`src/rtl/transmitter.sv`:
```
// 32-bit-word UART frame transmitter: start, 32 data bits LSB first, parity, stop.
// Optional one-word holding register enabled by defining TRANSMITTER_HOLD_BUFFER_EN.
module transmitter #(
  parameter int CLOCK_DIVIDER = 10417,
  parameter int BITS_PER_WORD = 32
) (
  input  logic                     clk,
  input  logic                     rst,
  input  logic                     tx_start,
  input  logic [BITS_PER_WORD-1:0] tx_data,
  input  logic                     parity_type,
  output logic                     tx,
  output logic                     tx_ready,
  output logic                     busy,
  output logic                     tx_done
);
  localparam int CNT_W = $clog2(CLOCK_DIVIDER);

  typedef enum logic [2:0] {IDLE, START_BIT, DATA_BITS, PARITY_BIT, STOP_BIT} state_t;

  state_t                   state, state_n;
  logic [CNT_W-1:0]         cnt, cnt_n;
  logic [5:0]               idx, idx_n;
  logic [BITS_PER_WORD-1:0] shift, shift_n, ld_data;
  logic                     par, par_n, tx_n, done_n, ld_pt, load;
  logic                     accept, bit_end;

  // parity_type=1 -> even (^data), 0 -> odd (~^data)
  function automatic logic calc_par(input logic [BITS_PER_WORD-1:0] d, input logic pt);
    return (^d) ^ ~pt;
  endfunction

  assign busy    = (state != IDLE);
  assign bit_end = (cnt == CNT_W'(CLOCK_DIVIDER - 1));
  assign accept  = tx_start && tx_ready;

`ifdef TRANSMITTER_HOLD_BUFFER_EN
  logic                     hold_full, hold_full_n, hold_pt, hold_pt_n;
  logic [BITS_PER_WORD-1:0] hold_data, hold_data_n;
  assign tx_ready = !rst && !hold_full;
`else
  assign tx_ready = !rst && !busy;
`endif

  always_comb begin
    state_n = state;
    cnt_n   = cnt;
    idx_n   = idx;
    shift_n = shift;
    par_n   = par;
    done_n  = 1'b0;
    load    = 1'b0;
    ld_data = tx_data;
    ld_pt   = parity_type;
`ifdef TRANSMITTER_HOLD_BUFFER_EN
    hold_full_n = hold_full;
    hold_data_n = hold_data;
    hold_pt_n   = hold_pt;
`endif
    if (state != IDLE) cnt_n = bit_end ? '0 : cnt + 1'b1;

    case (state)
      IDLE: begin
`ifdef TRANSMITTER_HOLD_BUFFER_EN
        if (hold_full) begin
          load = 1'b1; ld_data = hold_data; ld_pt = hold_pt; hold_full_n = 1'b0;
        end else if (accept) load = 1'b1;
`else
        if (accept) load = 1'b1;
`endif
      end
      START_BIT:  if (bit_end) state_n = DATA_BITS;
      DATA_BITS: if (bit_end) begin
        shift_n = shift >> 1;
        idx_n   = idx + 1'b1;
        if (idx == 6'(BITS_PER_WORD - 1)) state_n = PARITY_BIT;
      end
      PARITY_BIT: if (bit_end) state_n = STOP_BIT;
      STOP_BIT: if (bit_end) begin
        done_n  = 1'b1;
        state_n = IDLE;
`ifdef TRANSMITTER_HOLD_BUFFER_EN
        // back-to-back: skip the idle cycle when a word is waiting
        if (hold_full) begin
          load = 1'b1; ld_data = hold_data; ld_pt = hold_pt; hold_full_n = 1'b0;
        end
`endif
      end
      default: state_n = IDLE;
    endcase

`ifdef TRANSMITTER_HOLD_BUFFER_EN
    if (accept && busy) begin
      hold_full_n = 1'b1; hold_data_n = tx_data; hold_pt_n = parity_type;
    end
`endif

    if (load) begin
      shift_n = ld_data;
      par_n   = calc_par(ld_data, ld_pt);
      cnt_n   = '0;
      idx_n   = '0;
      state_n = START_BIT;
    end

    // line level is registered from the next-state view so it aligns with state
    case (state_n)
      START_BIT:  tx_n = 1'b0;
      DATA_BITS:  tx_n = shift_n[0];
      PARITY_BIT: tx_n = par_n;
      default:    tx_n = 1'b1;
    endcase
  end

  always_ff @(posedge clk) begin
    if (rst) begin
      state   <= IDLE;
      cnt     <= '0;
      idx     <= '0;
      shift   <= '0;
      par     <= 1'b0;
      tx      <= 1'b1;
      tx_done <= 1'b0;
    end else begin
      state   <= state_n;
      cnt     <= cnt_n;
      idx     <= idx_n;
      shift   <= shift_n;
      par     <= par_n;
      tx      <= tx_n;
      tx_done <= done_n;
    end
  end

`ifdef TRANSMITTER_HOLD_BUFFER_EN
  always_ff @(posedge clk) begin
    if (rst) begin
      hold_full <= 1'b0;
      hold_data <= '0;
      hold_pt   <= 1'b0;
    end else begin
      hold_full <= hold_full_n;
      hold_data <= hold_data_n;
      hold_pt   <= hold_pt_n;
    end
  end
`endif
endmodule

```
`config.mk`:
```
export PLATFORM = asap7
export DESIGN_NAME = transmitter
export DESIGN_NICKNAME = d
export VERILOG_FILES = /design/src/rtl/transmitter.sv
export SDC_FILE = /design/constraint.sdc
export NUM_CORES = 1
export LEC_CHECK = 0
export BUFFER_PORTS_ARGS = -buffer_cell BUFx2_ASAP7_75t_R
export CAP_MARGIN = 20
export CELL_PAD_IN_SITES_DETAIL_PLACEMENT = 0
export CELL_PAD_IN_SITES_GLOBAL_PLACEMENT = 1
export CORE_MARGIN = 1
export CORE_UTILIZATION = 39
export CORNER = BC
export DETAILED_ROUTE_END_ITERATION = 8
export PLACE_DENSITY = 0.69
export SLEW_MARGIN = 0
export SYNTH_ARGS = -nofsm -noshare
export SYNTH_HDL_FRONTEND = slang
export SYNTH_SLANG_ARGS = --single-unit
```
`constraint.sdc`:
```
# times in ps, capacitances in fF
create_clock -name clk -period 589 [get_ports clk]
set_input_delay 58.9 -clock clk [delete_from_list [all_inputs] [get_ports clk]]
set_output_delay 58.9 -clock clk [all_outputs]
set_load 2 [all_outputs]
```
# [Word-level counts from Yosys, hierarchy flattened]
# Index checks and enable logic that the tools add are counted.
[word_totals] register_bits=58 inputBits=36 output_inout_bits=4 wordCells=51
[classes] addsub=2 n_eq_ne=9 muxes=16 bitwise=3 n_reduce_logical=13
[ops] cell="$mux 32" count=3
[ops] cell="$reduce_xor 32->1" count=1
[ops] cell="$mux 3" count=6
[ops] cell="$pmux 3 s5" count=1
[ops] cell="$add 14x1->14 const B" count=1
[ops] cell="$eq 14x14->1 const B" count=1
[ops] cell="$mux 14" count=1
[ops] cell="$eq 3x2->1 const B" count=4
[ops] cell="$add 6x1->6 const B" count=1
[ops] cell="$eq 3x1->1 const B" count=2
[ops] cell="$eq 6x5->1 const B" count=1
[ops] cell="$mux 1" count=4
[ops] cell="$reduce_and 2->1" count=2
[ops] cell="$reduce_bool 2->1" count=2
[ops] cell="$reduce_or 2->1" count=2
[ops] cell="$eq 3x3->1 const B" count=1
[ops] cell="$logic_not 3->1" count=1
[ops] cell="$pmux 1 s3" count=1
[ops] cell="$reduce_bool 3->1" count=1
[ops] cell="$logic_and 1x1->1" count=2
[ops] cell="$logic_not 1->1" count=2
[ops] cell="$not 1->1" count=2
[ops] cell="$xor 1x1->1" count=1

# [Logic depth before layout (Yosys ltp)]
[logic_depth] depth_word=9 mapped_depth=8 mapped_depth_nobuf=7

# [Worst setup path before layout]
# No wires, ideal clock.
[synth_timing] kind="reg-to-reg" start="register state[0]" end="register cnt[13]" setup_ps=14.9 arrival_time_ps=252.0 required_ps=574.1 path_slack_ps=322.1 path_stages_with_launch=9 n_path_buf=1 synth_period_minus_slack_ps=266.9 path_cell_list="DFFHQNx1 AND3x2 BUFx6f OR5x1 OR4x1 OR3x2 OR5x1 XNOR2x1 AND2x4"
[synth_between] elab_chain_cells=7 word_cells_on_any_way=8 cone_classes="mux: 2; reduce/logical: 6"
[synth_lines] element="from (decl)" line_no="21" source="state_t state, state_n;"
[synth_lines] element="from (signal assigned)" line_no="125" source="state <= state_n;"
[synth_lines] element="$reduce_bool 3->1" line_no="33, 60"
[synth_lines] element="$logic_not 1->1" line_no="42" source="assign tx_ready = !rst && !busy;"
[synth_lines] element="$logic_and 1x1->1" line_no="42"
[synth_lines] element="$logic_and 1x1->1" line_no="35" source="assign accept = tx_start && tx_ready;"
[synth_lines] element="$mux 1" line_no="69" source="if (accept) load = 1'b1;"
[synth_lines] element="$mux 1" line_no="62" source="case (state)"
[synth_lines] element="$reduce_or 2->1 (no source line)"
[synth_lines] element="to (signal assigned)" line_no="126" source="cnt <= cnt_n;"
[synth_lines] element="to (decl)" line_no="22" source="logic [CNT_W-1:0] cnt, cnt_n;"
# Parallel ways exist; a longest one is shown, timed or not.
# A chain may end at the register's enable or synchronous reset.

# [Worst setup path after layout]
[layout_timing] start="register state[1]" end="register shift[30]"
[layout_between] elab_chain_cells=8 word_cells_on_any_way=12 cone_classes="eq/ne: 1; mux: 3; reduce/logical: 8"
[layout_lines] element="$reduce_bool 3->1" line_no="33" source="assign busy = (state != IDLE);"
[layout_lines] element="$logic_not 1->1" line_no="42"
[layout_lines] element="$logic_and 1x1->1" line_no="42"
[layout_lines] element="$logic_and 1x1->1" line_no="35"
[layout_lines] element="$mux 1" line_no="69"
[layout_lines] element="$mux 1" line_no="62"
[layout_lines] element="$reduce_bool 2->1 (no source line)"
[layout_lines] element="$reduce_and 2->1 (no source line)"
[layout_lines] element="to (signal assigned)" line_no="128" source="shift <= shift_n;"
[layout_lines] element="to (decl)" line_no="24" source="logic [BITS_PER_WORD-1:0] shift, shift_n, ld_data;"
# Parallel ways exist; a longest one is shown, timed or not.

==> results by group <==
STA
  – Max Clk Rate: 2830 MHz
  – Slew Viols, Final: 0
  – Unrepaired setup endpoints after global routing: false
  – Clk_skew: 2.80 ps
  – Relative slew margins: 38.4%
  – Period utilisation layout: 60.0%
  – Final hold viol count: 0
  – Post-route minimum period: 354 ps
  – Setup violators final: 0
  – Worst Tran Pin Value: 197 ps
  – Post-Route Setup TNS: 0 ps

Die
  – Die Ht: 13.0 um
  – Core area: 118 um2
  – I/O pins: 40
  – Initial core utilization: 40.0%
  – Die width: 13.0 um
  – Site Rows: 40
  – Die Area: 170 um2

Detailed routing
  – DR WL/cell: 1.87 um
  – DR DRC count: 0
  – M4 wire length: 56 um
  – Vias per cell: 6.86
  – M2 Routed Length: 367 um
  – DR WL M3: 387 um
  – Routed vias: 3115
  – Final WL: 850 um
  – DRT iter0 DRCs: 154
  – DR pass1 iterations: 4
  – Post-route antenna net violation count: 0

Logic synthesis
  – Yosys reg bits: 58
  – Post-synthesis sequential area ratio: 35.7%
  – Cell Area, Synth: 47.4 um2
  – Syn Nets: 380
  – Yosys top cell by area: DFFHQNx1
  – Synth warn: 1
  – Top FF cell, synth: DFFHQNx1
  – Asr flop ratio synth: 0%
  – Top post-synthesis cells by area: DFFHQNx1 (36%), XNOR2x2 (12%), AO221x1 (8.9%)
  – Synth unique cells: 28
  – Top cell type's share of synthesized area: 35.7%
  – Post-Synthesis Cells: 344
  – Synth Area per Inst: 0.138 um2

Layout
  – Share of cells above drive strength 1: 31.8%
  – Diodes inserted: 0
  – NumNets Final: 405
  – P&R area growth vs syn: 11.0%
  – Final core occ: 44.4%
  – Commonest non-fill, non-tap cell in the layout: DFFHQNx1
  – Finished Cell Area: 52.6 um2
  – Most frequent cells in the layout: DFFHQNx1 (58), AND3x1 (47), BUFx2 (39)

Placement
  – Port-buffer cells: 39
  – Final Wtd Congestion: 0.533
  – Area after DPL: 50.7 um2
  – Post-DP HPWL: 547 um

CTS
  – Reg clk slew, reported paths: 16 ps
  – CTS tree: built
  – Post-CTS Resized: 0
  – Max Buffers Root-to-Sink: 2
  – Root Buffer Master: BUFx4
  – Worst-skew pair later-pin latency: 47 ps
  – Hold Buf Count CTS: 0
  – Setup bufs post-CTS: 0
  – Cts bufs inserted: 9
  – Clock Sinks: 58
  – H-tree depth: 3

Power
  – Leak Pwr: 32.1 nW
  – Peak supply drop: 2990 uV
  – Design Power: 0.367 mW
  – Power Density: 6980 nW/um2

Global route
  – Grt ovf: 0
  – First-pass GRT wire length: 1390 um
  – Largest net degree at the start of global routing: 40
  – Vias in the first global route: 3023
  – Total GRT Usage: 6.55%

Worst setup path
  – Critical Path AT: 399 ps
  – CP Data Required Time: 634 ps
  – Max FO, Critical Path: 35
  – Crit Path Class: register to register
  – CP Capture Type: register
  – Critical Path Start Type: register

Status
  – Status: completed

Hold path
  – HP Class: input port to register

Flow run
  – Max Cap Viol: 0
## through the flow
step,hold WS [ps],setup WS (ps),cells
global placement,36.5,222,438
detailed placement,36.2,222,438
global route,25.4,222,454
finish,29.4,235,454
floorplan,35.0,322,344
CTS,27.7,238,454
## synth_stat cells (2+ instances only)
cell type / count
AO221x1: 29
AND5x1: 2
NAND2x1: 35
OR2x2: 3
AOI21x1: 31
BUFx2: 26
OR5x1: 2
OA21x2: 3
AND3x1: 47
NOR2x1: 5
XOR2x2: 4
DFFHQNx1: 58
OAI21x1: 7
INVx1: 17
AND4x1: 3
AO32x1: 2
OR3x1: 7
AO21x1: 2
OR4x1: 3
XNOR2x2: 35
XNOR2x1: 2
AOI211x1: 2
AND2x2: 14
## registers in the layout, summed over array words and instances (netlist names)
name     flops
tx_done      1
shift       32
tx           1
par          1
cnt         14
idx          6
state        3
## where the power goes
group | leakage, nW | total [mW] | internal (mW) | switching (mW)
clock | 1.53 | 0.132 | 0.0734 | 0.0586
sequential | 9.49 | 0.158 | 0.155 | 0.00289
combinational | 21.1 | 0.0769 | 0.0455 | 0.0314
total | 32.1 | 0.367 | 0.274 | 0.0928
## worst paths after layout
kind                                           from                     end  slack, ps  cells after the start
worst min-delay path                    tx_data[25]  shift[25]$_SDFFE_PP0P_         29                      3
worst min register to register  idx[4]$_SDFFE_PP0P_     idx[4]$_SDFFE_PP0P_         37                      1
worst max register to register  state[1]$_SDFF_PP0_  shift[30]$_SDFFE_PP0P_        235                      6
worst max-delay path            state[1]$_SDFF_PP0_  shift[30]$_SDFFE_PP0P_        235                      6
## kinds of logic (layout without fill, tap and decap cells)
logic type             after synthesis  count (layout)  share of synthesized area [%]
AND/OR/NAND/NOR                    124             124                           23.5
AO/OA/AOI/OAI                       77              77                           21.0
flip-flops                          58              58                           35.7
buffers and inverters               44              74                           5.88
XOR/XNOR                            41              41                           13.9
## routing by layer
metal	up-vias	share of wire, %	track usage, %
M4	34	6.6	2.92
M5	0	4.7	2.87
M1	1261	-	-
M2	1700	43	14.9
M7	-	0	0
M3	120	46	11.7
M6	0	0	0
## layout make-up
cell class,instances,area [um2]
fillers,579,65.8
clock buffers,14,1.74
flip-flops and latches,58,16.9
clock inverters,2,0.175
inverters,17,0.744
well taps,80,2.33
repair buffers,41,3.02
multi-input cells,242,27.7
## critical path: stages, from the launching register on
cell and delay, ps:
DFFHQNx1 45, INVx1 17, AND3x1 76, NAND2x1 124
AOI211x1 38, AO21x1 21, AND2x2 14
(Power assumes the default switching activity.)
